### src/rtl/sevenseg_pkg.sv
`default_nettype none
// ---------------------------------------------------------------------------
// sevenseg_pkg : glyph codes, FSM encoding and result type for 7-seg receive
// Rev 1.0
// ---------------------------------------------------------------------------
package sevenseg_pkg;

  localparam int SEG_W = 7;

  // Active-low {a,b,c,d,e,f,g}
  localparam logic [SEG_W-1:0] SEG_0     = 7'b0000001;
  localparam logic [SEG_W-1:0] SEG_1     = 7'b1001111;
  localparam logic [SEG_W-1:0] SEG_2     = 7'b0010010;
  localparam logic [SEG_W-1:0] SEG_3     = 7'b0000110;
  localparam logic [SEG_W-1:0] SEG_4     = 7'b1001100;
  localparam logic [SEG_W-1:0] SEG_5     = 7'b0100100;
  localparam logic [SEG_W-1:0] SEG_6     = 7'b0100000;
  localparam logic [SEG_W-1:0] SEG_7     = 7'b0001111;
  localparam logic [SEG_W-1:0] SEG_8     = 7'b0000000;
  localparam logic [SEG_W-1:0] SEG_9     = 7'b0000100;
  localparam logic [SEG_W-1:0] SEG_A     = 7'b0001000;
  localparam logic [SEG_W-1:0] SEG_B     = 7'b1100000;
  localparam logic [SEG_W-1:0] SEG_C     = 7'b0110001;
  localparam logic [SEG_W-1:0] SEG_D     = 7'b1000010;
  localparam logic [SEG_W-1:0] SEG_E     = 7'b0110000;
  localparam logic [SEG_W-1:0] SEG_F     = 7'b0111000;
  localparam logic [SEG_W-1:0] SEG_BLANK = 7'b1111111;

  localparam logic [0:0] ST_IDLE = 1'b0;
  localparam logic [0:0] ST_PEND = 1'b1;

  typedef struct packed {
    logic [3:0] digit;
    logic       blank;
    logic       invalid;
  } glyph_t;

endpackage
`default_nettype wire

### src/rtl/seg_glyph_decode.sv
`default_nettype none
// ---------------------------------------------------------------------------
// seg_glyph_decode : combinational active-low 7-seg pattern to hex digit
// Rev 1.0
// ---------------------------------------------------------------------------
module seg_glyph_decode
  import sevenseg_pkg::*;
(
  input  logic [SEG_W-1:0] i_seg,
  output glyph_t           o_glyph
);

  always_comb begin
    o_glyph = '{digit: 4'h0, blank: 1'b0, invalid: 1'b0};
    case (i_seg)
      SEG_0:     o_glyph.digit = 4'h0;
      SEG_1:     o_glyph.digit = 4'h1;
      SEG_2:     o_glyph.digit = 4'h2;
      SEG_3:     o_glyph.digit = 4'h3;
      SEG_4:     o_glyph.digit = 4'h4;
      SEG_5:     o_glyph.digit = 4'h5;
      SEG_6:     o_glyph.digit = 4'h6;
      SEG_7:     o_glyph.digit = 4'h7;
      SEG_8:     o_glyph.digit = 4'h8;
      SEG_9:     o_glyph.digit = 4'h9;
      SEG_A:     o_glyph.digit = 4'hA;
      SEG_B:     o_glyph.digit = 4'hB;
      SEG_C:     o_glyph.digit = 4'hC;
      SEG_D:     o_glyph.digit = 4'hD;
      SEG_E:     o_glyph.digit = 4'hE;
      SEG_F:     o_glyph.digit = 4'hF;
      SEG_BLANK: o_glyph.blank = 1'b1;
      default:   o_glyph.invalid = 1'b1;
    endcase
  end

endmodule
`default_nettype wire

### src/rtl/sevenseg_rx_decoder.sv
`default_nettype none
// ---------------------------------------------------------------------------
// sevenseg_rx_decoder : sync + debounce a 7-seg bus, emit each new stable glyph
// Optional invalid-pattern counter with SEVSEG_ERR_CNT_EN.  Rev 1.0
// ---------------------------------------------------------------------------
module sevenseg_rx_decoder
  import sevenseg_pkg::*;
#(
  parameter int STABLE_CYCLES = 4
)
(
  input  logic             clk,
  input  logic             rst,
  input  logic [SEG_W-1:0] seg_in,
  output logic             out_valid,
  input  logic             out_ready,
  output logic [3:0]       digit,
  output logic             blank,
  output logic             invalid,
  output logic [SEG_W-1:0] seg_raw
`ifdef SEVSEG_ERR_CNT_EN
  ,
  output logic [7:0]       err_cnt
`endif
);

  localparam int                c_CNT_W   = $clog2(STABLE_CYCLES);
  localparam logic [c_CNT_W-1:0] c_CNT_MAX = c_CNT_W'(STABLE_CYCLES - 1);

  logic [SEG_W-1:0]   r_sync1, r_sync2, r_prev, r_last;
  logic [c_CNT_W-1:0] r_cnt;
  logic [0:0]         r_state, w_state_nxt;
  logic [3:0]         r_digit;
  logic               r_blank, r_invalid;
  logic               w_stable, w_load;
  glyph_t             w_glyph;

  always_ff @(posedge clk or posedge rst) begin
    if (rst) begin
      r_sync1 <= SEG_BLANK;
      r_sync2 <= SEG_BLANK;
    end else begin
      r_sync1 <= seg_in;
      r_sync2 <= r_sync1;
    end
  end

  always_ff @(posedge clk or posedge rst) begin
    if (rst) begin
      r_prev <= SEG_BLANK;
      r_cnt  <= '0;
    end else if (r_sync2 != r_prev) begin
      r_prev <= r_sync2;
      r_cnt  <= '0;
    end else if (r_cnt != c_CNT_MAX) begin
      r_cnt  <= r_cnt + 1'b1;
    end
  end

  assign w_stable = (r_sync2 == r_prev) && (r_cnt == c_CNT_MAX);
  // r_last doubles as seg_raw: both always hold the most recently loaded pattern
  assign w_load   = w_stable && (r_prev != r_last) &&
                    ((r_state == ST_IDLE) || out_ready);

  seg_glyph_decode u_decode (
    .i_seg   (r_prev),
    .o_glyph (w_glyph)
  );

  always_ff @(posedge clk or posedge rst) begin
    if (rst) r_state <= ST_IDLE;
    else     r_state <= w_state_nxt;
  end

  always_comb begin
    w_state_nxt = r_state;
    case (r_state)
      ST_IDLE: if (w_load) w_state_nxt = ST_PEND;
      ST_PEND: if (out_ready && !w_load) w_state_nxt = ST_IDLE;
      default: w_state_nxt = ST_IDLE;
    endcase
  end

  always_comb begin
    out_valid = (r_state == ST_PEND);
  end

  always_ff @(posedge clk or posedge rst) begin
    if (rst) begin
      r_digit   <= 4'h0;
      r_blank   <= 1'b0;
      r_invalid <= 1'b0;
      r_last    <= SEG_BLANK;
    end else if (w_load) begin
      r_digit   <= w_glyph.digit;
      r_blank   <= w_glyph.blank;
      r_invalid <= w_glyph.invalid;
      r_last    <= r_prev;
    end
  end

  assign digit   = r_digit;
  assign blank   = r_blank;
  assign invalid = r_invalid;
  assign seg_raw = r_last;

`ifdef SEVSEG_ERR_CNT_EN
  logic [7:0] r_err_cnt;

  always_ff @(posedge clk or posedge rst) begin
    if (rst)                                             r_err_cnt <= 8'h00;
    else if (w_load && w_glyph.invalid && r_err_cnt != 8'hFF) r_err_cnt <= r_err_cnt + 8'h01;
  end

  assign err_cnt = r_err_cnt;
`endif

endmodule
`default_nettype wire

### config.mk
export PLATFORM = ihp-sg13g2
export DESIGN_NAME = sevenseg_rx_decoder
export DESIGN_NICKNAME = d
export VERILOG_FILES = /design/src/rtl/sevenseg_pkg.sv /design/src/rtl/seg_glyph_decode.sv /design/src/rtl/sevenseg_rx_decoder.sv
export SDC_FILE = /design/constraint.sdc
export NUM_CORES = 1
export LEC_CHECK = 0
export BUFFER_PORTS_ARGS = -buffer_cell sg13g2_buf_4
export CAP_MARGIN = 20
export CORE_ASPECT_RATIO = 1.25
export CORE_UTILIZATION = 55
export CTS_CLUSTER_SIZE = 8
export DETAILED_ROUTE_END_ITERATION = 8
export PLACE_DENSITY = 0.87
export SETUP_SLACK_MARGIN = 0.15
export SLEW_MARGIN = 20
export SYNTH_ARGS = -nofsm -noshare
export SYNTH_HDL_FRONTEND = slang
export SYNTH_HIERARCHICAL = 1
export SYNTH_SLANG_ARGS = --single-unit
export TNS_END_PERCENT = 5
### constraint.sdc
create_clock -name clk -period 3.4 [get_ports clk]
set_input_delay 0.51 -clock clk [delete_from_list [all_inputs] [get_ports clk]]
set_output_delay 0.51 -clock clk [all_outputs]
set_load 0.02 [all_outputs]
==> results of run 1 <==
[routing by layer]
metal | vias to the layer above | share of wire, % | wire length, µm
Metal5 | - | 0 | 0
Metal4 | 0 | 7.3 | 360
Metal3 | 68 | 35 | 1740
Metal2 | 550 | 57 | 2810
Metal1 | 646 | - | -
[placed cells by master, fill, tap and decap left out]
cell	n
a21o_1	1
a21oi_1	6
a21oi_2	1
a22oi_1	3
and2_1	3
and3_1	1
and4_1	1
buf_1	13
buf_4	32
dfrbpq_1	37
inv_1	31
mux2_1	10
mux2_2	3
nand2_1	3
nand2b_1	2
nand3_1	2
nand3b_1	1
nand4_1	3
nor2_1	7
nor2b_1	3
nor3_1	8
nor3_2	1
nor4_1	4
nor4_2	2
o21ai_1	3
or2_1	3
or3_1	3
or4_2	2
xnor2_1	6
xor2_1	9
[area by class of cell]
type	instances	area share (%)
flip-flops and latches	37	49.7
repair buffers	36	11.7
clock inverters	3	0.447
multi-input cells	91	30.4
inverters	28	4.17
clock buffers	9	3.58
[kinds of logic (layout without fill, tap and decap cells)]
| family | count (synthesis) | in the layout | share of synthesized area (%) |
|---|---|---|---|
| and+or+nand+nor | 49 | 49 | 15.8 |
| muxes | 13 | 13 | 7.47 |
| xor gates and xnor gates | 15 | 15 | 6.74 |
| buffers and inverters | 41 | 76 | 9.49 |
| AOI/OAI and AO/OA | 14 | 14 | 4.38 |
| DFF | 37 | 37 | 56.1 |
[flip-flops by register name, summed over array words and instances, names as in the netlist]
register,count
blank,1
digit,4
invalid,1
out_valid,1
r_cnt,2
r_prev,7
r_sync1,7
r_sync2,7
seg_raw,7
[path summary, 6_finish.rpt]
| kind | end | start |
|---|---|---|
| hold / removal | r_sync2[0]$_DFF_PP1_ | r_sync1[0]$_DFF_PP1_ |
| max in group asynchronous | digit[3]$_DFFE_PP0P_ | rst |
| min in group asynchronous | r_sync2[3]$_DFF_PP1_ | rst |
| hold reg to reg | r_sync2[0]$_DFF_PP1_ | r_sync1[0]$_DFF_PP1_ |
| setup / recovery | seg_raw[4]$_DFFE_PP1P_ | r_prev[4]$_DFFE_PP1P_ |
| setup reg to reg | seg_raw[4]$_DFFE_PP1P_ | r_prev[4]$_DFFE_PP1P_ |
[critical path, delay by kind of cell (launching register included)]
family | cells | cell delay (ns)
simple gates | 3 | 0.66
mux | 1 | 0.23
flops | 1 | 0.22
buf+inv | 1 | 0.27
xor+xnor | 1 | 0.12
[power by group]
group / total [mW] / internal (mW) / switching (mW)
clock: 0.192 / 0.0994 / 0.0924
sequential: 0.597 / 0.591 / 0.00525
combinational: 0.0419 / 0.0176 / 0.0243
==> summary.md, run 1 <==
| Metric | Value |
|---|---|
| Initial antenna violation count | `0` |
| CP max-delay cell | `nor3_2` |
| GRT Total Usage | `under 10%` |
| Worst setup EP type | `register` |
| LEAKAGE | `147 nW` |
| Final setup vio count | `0` |
| CP max stage delay | `0.30 ns` |
| # diodes | `0` |
| First-pass GRT wire length | `8240 µm` |
| Max Clk Rate | `about 0.62 GHz` |
| Core box area | `0.00567 mm²` |
| Non-Filler Instances | `just over 200` |
| RSZ-0062 raised after global routing | `no` |
| Die footprint | `between 0.01 and 0.015 mm²` |
| CTS tree | `done` |
| Fin crit period | `around 1.6 ns` |
| Pin count of the biggest net entering global routing | `9` |
| WL/cell | `about 24 µm` |
| Clk sink count | `37` |
| Die H | `121 µm` |
| DP Wirelength | `roughly 4000 µm` |
| Metal2 GRT Util | `18.6%` |
| Worst-Margin Slew | `between 0.2 and 0.3 ns` |
| Synth cell count leaders | `37 x dfrbpq_1, 28 x inv_1, 10 x mux2_1` |
| Filler Cell Count | `between 200 and 300` |
| Startpoint types | `register` |
| Hold/Removal Path Class | `register to register` |
| Area of the multi-input gates | `0.00111 mm²` |
| Yosys top cell by area | `dfrbpq_1` |
| Tapcell count | `0` |
| I/O Pins | `24` |
| Final worst slack | `1.80 ns` |
| Layout cell share with drive strength beyond 1 | `between 20% and 30%` |
| Register area share after synthesis | `a little under three fifths` |
| ANT nets after route | `0` |
| Synthesized instance count | `169` |
| Final Cycle Share | `47.1%` |
| Final Hold Vio Count | `0` |
| Cell Area, Synth | `between 0.003 and 0.004 mm²` |
| Vias in the first global route | `1301` |
| Synth top area share | `between 50% and 60%` |
| Final Max Slew Viols | `0` |
| Post-Place Cells | `around 190` |
| Via count | `between 1000 and 1500` |
| Synth area leaders | `dfrbpq_1 56%, mux2_1 5.6%, inv_1 4.7%, xor2_1 4.0%, xnor2_1 2.7%` |
| Dpl ws | `1.82 ns` |
| Syn Nets | `~180` |
| Yosys warning count | `4` |
| DRC | `0` |
| Syn avg cell area | `19.1 µm²` |
| Final Util | `between 60% and 70%` |
| H-tree Lvls | `3` |
| Clock root buffer | `buf_4` |
| Post-Route WL | `~4900 µm` |
| Hold path cells | `0` |
| Row count | `22` |
| Netlist cell types | `32` |
| Worst vdd ir | `between 2 and 3 mV` |
| DRT Pass-1 Iters | `4` |
| CP required | `roughly 3.5 ns` |
| Area Overhead vs Synth | `13.0%` |
| Setup TNS | `0 ns` |
| FF+latch area | `0.00181 mm²` |
| TritonCTS Buffers | `9` |
| Clk slew on worst S/H paths | `around 0.04 ns` |
| CTS Hold Bufs | `0` |
| Worst R2R Path Depth | `6` |
| Hold slack | `0.196 ns` |
| Top_reg_cell synth | `dfrbpq_1` |
| Vias per cell | `6.20` |
| Die X | `~100 µm` |
| Most numerous cell in the Yosys netlist | `dfrbpq_1` |
| Outcome | `finished clean` |
| Slew HR | `between 80% and 90%` |
| Fin nets | `about 210` |
| Critical path class | `register to register` |
| Cell chain of the critical path | `xor2_1 > nor4_2 > nand4_1 > nor3_2 > buf_1 > mux2_2` |
| Critical Path Fanout Max | `7` |
| Grt ovf | `0` |
| Synth Register Bits | `37` |
| GR Util Metal4 | `0.403%` |
| GR Util Metal3 | `just under 8%` |
| Port bufs | `23` |
| Final Cell Area | `~0.0037 mm²` |
| RD Place Congestion | `around 0.53` |
| Post-CTS Resized | `0` |
| Pwr dens | `around 230 mW/mm²` |
| Flop2flop setup slack | `1.80 ns` |
| Critical Path AT | `between 1.5 and 2 ns` |
| Iter 0 DRT Violations | `between 90 and 100` |
| Setup Fix Bufs, Post-CTS | `0` |
| Most Crowded Layer GR | `Metal2` |
| Area of placed instances | `around 0.0035 mm²` |
| Clk Latency, worst-skew pair | `around 0.22 ns` |
| Max-fanout violation count | `0` |
| Worst-case clock buffer depth | `2` |
| Worst Skew | `around 0.0053 ns` |
| Tot Pwr | `0.830 mW` |
| Max-cap viol count | `0` |
| Starting Density | `a little under three fifths` |
Power figures use the tool's default switching activity.
==> inputs of run 2 (changes only) <==
--- a/config.mk
+++ b/config.mk
@@ -8,10 +8,10 @@
 export BUFFER_PORTS_ARGS = -buffer_cell sg13g2_buf_4
 export CAP_MARGIN = 20
 export CORE_ASPECT_RATIO = 1.25
-export CORE_UTILIZATION = 55
+export CORE_UTILIZATION = 51
 export CTS_CLUSTER_SIZE = 8
 export DETAILED_ROUTE_END_ITERATION = 8
-export PLACE_DENSITY = 0.87
+export PLACE_DENSITY = 0.85
 export SETUP_SLACK_MARGIN = 0.15
 export SLEW_MARGIN = 20
 export SYNTH_ARGS = -nofsm -noshare
==> constraint.sdc (replaced) <==
create_clock -name clk -period 1.3 [get_ports clk]
set_input_delay 0.195 -clock clk [delete_from_list [all_inputs] [get_ports clk]]
set_output_delay 0.195 -clock clk [all_outputs]
set_load 0.02 [all_outputs]
==> summary.md, run 2 (synthesized netlist as in run 1, its figures left out) <==
| Metric | Value |
|---|---|
| Dpl ws | `0.0104 ns (-1.81 ns)` |
| Reg-to-Reg End | `r_cnt[0]$_DFFE_PP0P_` |
| GRT Total Usage | `5.78% (-0.46 points)` |
| Sw Ratio | `15.0% (+0.33 points)` |
| LEAKAGE | `164 nW (+11%)` |
| DRT Pass-1 Iters | `4 (unchanged)` |
| Hold slack | `0.0902 ns (-0.105 ns)` |
| Pin count of the biggest net entering global routing | `9 (unchanged)` |
| Outcome | `finished, violations left` |
| Wire length on Metal3 | `1850 µm (+6.4%)` |
| Final setup vio count | `1 (+1)` |
| CP max stage delay | `0.19 ns (-0.11 ns)` |
| Startpoint types | `register` |
| Max-cap viol count | `0 (unchanged)` |
| Critical Path AT | `1.40 ns (-0.30 ns)` |
| Combinational Power Share | `5.8% (+0.8 points)` |
| Worst R2R Path Depth | `11 (+5)` |
| Switching Power | `0.330 mW (+170%)` |
| Worst vdd ir | `5.02 mV (+97%)` |
| Core box area | `0.00613 mm² (+8.2%)` |
| CP max-delay cell | `dfrbpq_1` |
| CP required | `1.39 ns (-2.11 ns)` |
| WL/cell | `22.5 µm (-6.6%)` |
| Delay-heaviest family, CP | `buffers and inverters` |
| Clock root buffer | `buf_4` |
| Flop2flop setup slack | `-0.004 ns (-1.80 ns)` |
| Worst setup EP type | `register` |
| Layout cell share with drive strength beyond 1 | `24.6% (+4.5 points)` |
| H-tree Lvls | `3 (unchanged)` |
| Die X | `106 µm (+2.5%)` |
| Cell chain of the critical path | `xor2_1 > nor4_2 > buf_1 > buf_1 > buf_1 > buf_2 > buf_2 > buf_2 > buf_2 > nand3_1 > a21oi_1` |
| Final worst slack | `-0.00429 ns (-1.80 ns)` |
| Final Hold Vio Count | `0 (unchanged)` |
| Final Max Slew Viols | `0 (unchanged)` |
| Crit path buffers/inverters | `7 (+6)` |
| Uppermost routed layer | `Metal5` |
| Max-fanout violation count | `0 (unchanged)` |
| Slew HR | `90.4% (+2.0 points)` |
| ANT nets after route | `0 (unchanged)` |
| DP Wirelength | `3750 µm (-6.3%)` |
| Post-Route WL | `5120 µm (+4.4%)` |
| Setup crit end | `r_cnt[0]$_DFFE_PP0P_` |
| Routed wl Metal4 | `328 µm (-8.9%)` |
| Worst-Margin Slew | `0.241 ns (-0.0500 ns)` |
| Die footprint | `0.0132 mm² (+5.3%)` |
| Vias per cell | `5.82 (-6.0%)` |
| Non-Filler Instances | `228 (+12%)` |
| Filler Cell Count | `307 (+10%)` |
| First-pass GRT wire length | `8120 µm (-1.5%)` |
| Critical Path Fanout Max | `2 (-5)` |
| Failing checks | `setup timing` |
| Internal Power | `1.86 mW (+160%)` |
| Fin crit period | `1.30 ns (-0.297 ns)` |
| Most frequent cells in the layout | `35 x dfrbpq_1, 32 x buf_4, 31 x inv_1, 27 x buf_1, 10 x mux2_1` |
| Seq pwr share | `71.1% (-0.7 points)` |
| Hold/Removal Path Class | `primary input to register` |
| Area Overhead vs Synth | `20.9%` |
| Critical path class | `register to register` |
| Post-Place Cells | `204 (+6.3%)` |
| Tot Pwr | `2.19 mW (+160%)` |
| Clock share of power | `23.1% (about the same)` |
| DRC | `0 (unchanged)` |
| Commonest non-fill, non-tap cell in the layout | `dfrbpq_1` |
| Clk Latency, worst-skew pair | `0.22 ns (about the same)` |
| Worst-case clock buffer depth | `2 (unchanged)` |
| Grt ovf | `0 (unchanged)` |
| Crit. Startpoint | `r_sync2[3]$_DFF_PP1_` |
| Vias in the first global route | `1310 (+0.69%)` |
| Initial antenna violation count | `0 (unchanged)` |
| Via count | `1328 (+5.1%)` |
| Most common cell on crit path | `buf_2` |
| Worst Skew | `0.00590 ns (+0.000617 ns)` |
| Tapcell count | `0 (unchanged)` |
| CTS tree | `done` |
| Row count | `23 (+4.5%)` |
| Final Util | `63.6% (-0.75 points)` |
| Reg-to-Reg Start | `r_sync2[3]$_DFF_PP1_` |
| Die H | `124 µm (+2.7%)` |
| Max Clk Rate | `0.767 GHz (+23%)` |
| Fin nets | `237 (+11%)` |
| Clk sink count | `37 (unchanged)` |
| Hold path cells | `2 (+2)` |
| # diodes | `0 (unchanged)` |
| TritonCTS Buffers | `9 (unchanged)` |
| Starting Density | `52.6% (-4.3 points)` |
| Final Cycle Share | `100% (+53 points)` |
| Clk slew on worst S/H paths | `0.04 ns (about the same)` |
| CTS Hold Bufs | `0 (unchanged)` |
| Port bufs | `23 (unchanged)` |
| I/O Pins | `24 (unchanged)` |
| RD Place Congestion | `0.471 (-11%)` |
| RSZ-0062 raised after global routing | `yes` |
| Pwr dens | `562 mW/mm² (+150%)` |
| WP depth | `11 (+5)` |
| Iter 0 DRT Violations | `111 (+21%)` |
| WL Metal2 | `2940 µm (+4.7%)` |
-- run 2: worst min path at each step --
stage / slack [ns] / end / from
2_1_floorplan: 0.18 / r_sync2[0]$_DFF_PP1_ / r_sync1[0]$_DFF_PP1_
3_3_place_gp: 0.18 / r_sync2[2]$_DFF_PP1_ / r_sync1[2]$_DFF_PP1_
3_5_place_dp: 0.19 / r_sync2[3]$_DFF_PP1_ / r_sync1[3]$_DFF_PP1_
4_1_cts: 0.08 / r_sync1[4]$_DFF_PP1_ / seg_in[4]
5_1_grt: 0.07 / r_sync1[5]$_DFF_PP1_ / seg_in[5]
6_report: 0.09 / r_sync1[5]$_DFF_PP1_ / seg_in[5]
-- run 2: per-layer routing --
layer,GRT usage [%],vias to the layer above
Metal5,0,-
Metal4,0.143,2
Metal3,7.54,58
Metal2,16.4,575
Metal1,-,693
-- run 2: timing repair --
action	CTS	global route
gates resized for setup	5	8
cloned	0	0
pin swaps	3	2
endpoints found under the hold margin	0	0
endpoints found under the setup margin	13	16
setup buffers	11	1
-- run 2: through the flow --
stage,TNS [ns],instance area [µm²]
2_1_floorplan,0,3230
3_3_place_gp,0,3600
3_5_place_dp,0,3600
4_1_cts,0,3860
5_1_grt,-0.712,3900
6_report,-0.00429,3900
-- run 2: worst reg2reg max path, stage by stage (launching register included) --
cell	delay (ns)
dfrbpq_1	0.19
xor2_1	0.12
nor4_2	0.18
buf_1	0.11
buf_1	0.08
buf_1	0.07
buf_2	0.07
buf_2	0.07
buf_2	0.06
buf_2	0.06
nand3_1	0.09
a21oi_1	0.09
-- run 2: layout make-up --
type	instances	area, µm²	share of cell area, %
Timing Repair Buffer	60	650	16.6
Clock buffer	9	131	3.35
Sequential cell	37	1820	46.5
Multi-Input combinational cell	91	1140	29.2
Clock inverter	3	16.3	0.418
Inverter	28	152	3.90
-- run 2: power groups by stage --
stage / logic [mW] / registers, mW / clock network [mW]
floorplan: 0.0820 / 1.57 / 0
global placement: 0.111 / 1.57 / 0
detailed placement: 0.115 / 1.57 / 0
CTS: 0.121 / 1.56 / 0.518
global route: 0.141 / 1.56 / 0.568
finish: 0.127 / 1.56 / 0.507
==> inputs of run 3 (changes only) <==
--- a/config.mk
+++ b/config.mk
@@ -11,6 +11,7 @@
 export CORE_UTILIZATION = 51
 export CTS_CLUSTER_SIZE = 8
 export DETAILED_ROUTE_END_ITERATION = 8
+export MAX_ROUTING_LAYER = Metal4
 export PLACE_DENSITY = 0.85
 export SETUP_SLACK_MARGIN = 0.15
 export SLEW_MARGIN = 20
==> summary.md, run 3 (synthesized netlist as in run 1, its figures left out) <==
| Metric | Value |
|---|---|
| Non-Filler Instances | `228 (unchanged)` |
| Reg-to-Reg Start | `r_sync2[3]$_DFF_PP1_` |
| First-pass GRT wire length | `8150 µm (+0.36%)` |
| RD Place Congestion | `0.581 (+23%)` |
| Die H | `124 µm (unchanged)` |
| Final Cycle Share | `101% (+0.48 points)` |
| CP max stage delay | `0.19 ns (about the same)` |
| Pin count of the biggest net entering global routing | `9 (unchanged)` |
| LEAKAGE | `164 nW (unchanged)` |
| CP max-delay cell | `dfrbpq_1` |
| Reg-to-Reg End | `r_cnt[0]$_DFFE_PP0P_` |
| Most common cell on crit path | `buf_2` |
| I/O Pins | `24 (unchanged)` |
| Pwr dens | `561 mW/mm² (-0.16%)` |
| Final setup vio count | `2 (+1)` |
| GRT Total Usage | `8.01% (+2.2 points)` |
| Final Hold Vio Count | `0 (unchanged)` |
| DRT Pass-1 Iters | `4 (unchanged)` |
| Initial antenna violation count | `0 (unchanged)` |
| Critical Path Fanout Max | `2 (unchanged)` |
| Max-cap viol count | `0 (unchanged)` |
| Max Clk Rate | `0.763 GHz (-0.47%)` |
| Port bufs | `23 (unchanged)` |
| Vias per cell | `5.88 (+0.98%)` |
| Layout cell share with drive strength beyond 1 | `24.6% (unchanged)` |
| Starting Density | `52.6% (unchanged)` |
| Iter 0 DRT Violations | `105 (-5.4%)` |
| Worst vdd ir | `5.02 mV (about the same)` |
| Critical Path AT | `1.40 ns (about the same)` |
| WL/cell | `22.3 µm (-0.78%)` |
| Grt ovf | `0 (unchanged)` |
| Die X | `106 µm (unchanged)` |
| Die footprint | `0.0132 mm² (unchanged)` |
| Worst-case clock buffer depth | `2 (unchanged)` |
| Most frequent cells in the layout | `35 x dfrbpq_1, 32 x buf_4, 31 x inv_1, 27 x buf_1, 10 x mux2_1` |
| Hold path endpoint | `r_sync1[3]$_DFF_PP1_` |
| Via count | `1341 (+0.98%)` |
| Tot Pwr | `2.19 mW (-0.16%)` |
| # diodes | `0 (unchanged)` |
| CTS tree | `done` |
| Setup TNS | `-0.0134 ns (-0.00913 ns)` |
| Area Overhead vs Synth | `20.9% (unchanged)` |
| Worst-Margin Slew | `0.236 ns (-0.00532 ns)` |
| Clk Latency, worst-skew pair | `0.22 ns (about the same)` |
| Commonest non-fill, non-tap cell in the layout | `dfrbpq_1` |
| Failing checks | `setup timing` |
| Worst R2R Path Depth | `11 (unchanged)` |
| Clk slew on worst S/H paths | `0.04 ns (about the same)` |
| Row count | `23 (unchanged)` |
| Final worst slack | `-0.0105 ns (-0.00618 ns)` |
| Final Max Slew Viols | `0 (unchanged)` |
| Outcome | `finished, violations left` |
| ANT nets after route | `0 (unchanged)` |
| Hold slack | `0.0927 ns (+0.00251 ns)` |
| Hold/Removal Path Class | `primary input to register` |
| H-tree Lvls | `3 (unchanged)` |
| Core box area | `0.00613 mm² (unchanged)` |
| Post-Place Cells | `204 (unchanged)` |
| Final Util | `63.6% (unchanged)` |
| DP Wirelength | `3750 µm (unchanged)` |
| Fin nets | `237 (unchanged)` |
| Cell chain of the critical path | `xor2_1 > nor4_2 > buf_1 > buf_1 > buf_1 > buf_2 > buf_2 > buf_2 > buf_2 > nand3_1 > a21oi_1` |
| Critical path class | `register to register` |
| Filler Cell Count | `307 (unchanged)` |
| Startpoint types | `register` |
| Clk sink count | `37 (unchanged)` |
| Hold_sp | `seg_in[3]` |
| Flop2flop setup slack | `-0.01 ns (about the same)` |
| Tapcell count | `0 (unchanged)` |
| DRC | `0 (unchanged)` |
| Clock root buffer | `buf_4` |
| CP required | `1.39 ns (about the same)` |
| TritonCTS Buffers | `9 (unchanged)` |
| Worst setup EP type | `register` |
| Fin crit period | `1.31 ns (+0.00618 ns)` |
| Hold path cells | `2 (unchanged)` |
| Worst Skew | `0.00531 ns (-0.000596 ns)` |
| Post-Route WL | `5080 µm (-0.78%)` |
| Slew HR | `90.6% (+0.21 points)` |
| RSZ-0062 raised after global routing | `yes` |
| Vias in the first global route | `1308 (-0.15%)` |
| Max-fanout violation count | `0 (unchanged)` |
==> run 3: cell counts in the layout (fill, tap and decap cells not counted) <==
No cell type changed its count.
==> run 3: layout make-up <==
class                           count  area, µm²  area share, %
Clock inverter                      3       16.3          0.418
Timing Repair Buffer               60        650           16.6
Inverter                           28        152           3.90
Clock buffer                        9        131           3.35
Multi-Input combinational cell     91       1140           29.2
Sequential cell                    37       1820           46.5
==> run 3: metal layers <==
metal	wire (µm)	share of wire, %	up-vias	track usage, %
Metal3	1830	36	63	7.48
Metal1	-	-	694	-
Metal5	0	0	-	-
Metal2	2850	56	584	16.5
Metal4	405	8.0	0	0.143
==> run 3: per-stage QoR <==
stage | cell area [µm²] | setup slack, ns
2_1_floorplan | 3230 | 0.0777
3_3_place_gp | 3600 | 0.0667
3_5_place_dp | 3600 | 0.0104
4_1_cts | 3860 | 0.0333
5_1_grt | 3900 | -0.0870
6_report | 3900 | -0.0105
==> run 3: worst max-delay path: cells and delay by family, from the launching register on <==
family	cells	cell delay [ns]
AO/OA/AOI/OAI	1	0.09
XOR/XNOR	1	0.12
flip-flops	1	0.19
buffers and inverters	7	0.52
AND/OR/NAND/NOR	2	0.27
==> run 3: timing repair <==
action / 4_1_cts / 5_1_grt
setup endpoints to repair: 13 / 16
resized for setup: 5 / 8
setup buffers: 11 / 1
pin swaps: 3 / 2
hold buffers: 0 / 0
==> run 3: power by group <==
group          total, mW  switching (mW)  internal (mW)
registers           1.56          0.0121           1.55
logic              0.127          0.0700         0.0567
clock network      0.504           0.244          0.260
==> run 3: worst max-delay path by stage <==
stage | startpoint | to | slack (ns) | cells past startpoint
floorplan | r_prev[3]$_DFFE_PP1P_ | digit[2]$_DFFE_PP0P_ | 0.08 | 6
global placement | r_prev[4]$_DFFE_PP1P_ | invalid$_DFFE_PP0P_ | 0.07 | 8
detailed placement | r_prev[1]$_DFFE_PP1P_ | seg_raw[6]$_DFFE_PP1P_ | 0.01 | 6
CTS | r_sync2[4]$_DFF_PP1_ | seg_raw[4]$_DFFE_PP1P_ | 0.03 | 6
global route | r_sync2[3]$_DFF_PP1_ | r_cnt[0]$_DFFE_PP0P_ | -0.09 | 11
finish | r_sync2[3]$_DFF_PP1_ | r_cnt[0]$_DFFE_PP0P_ | -0.01 | 11
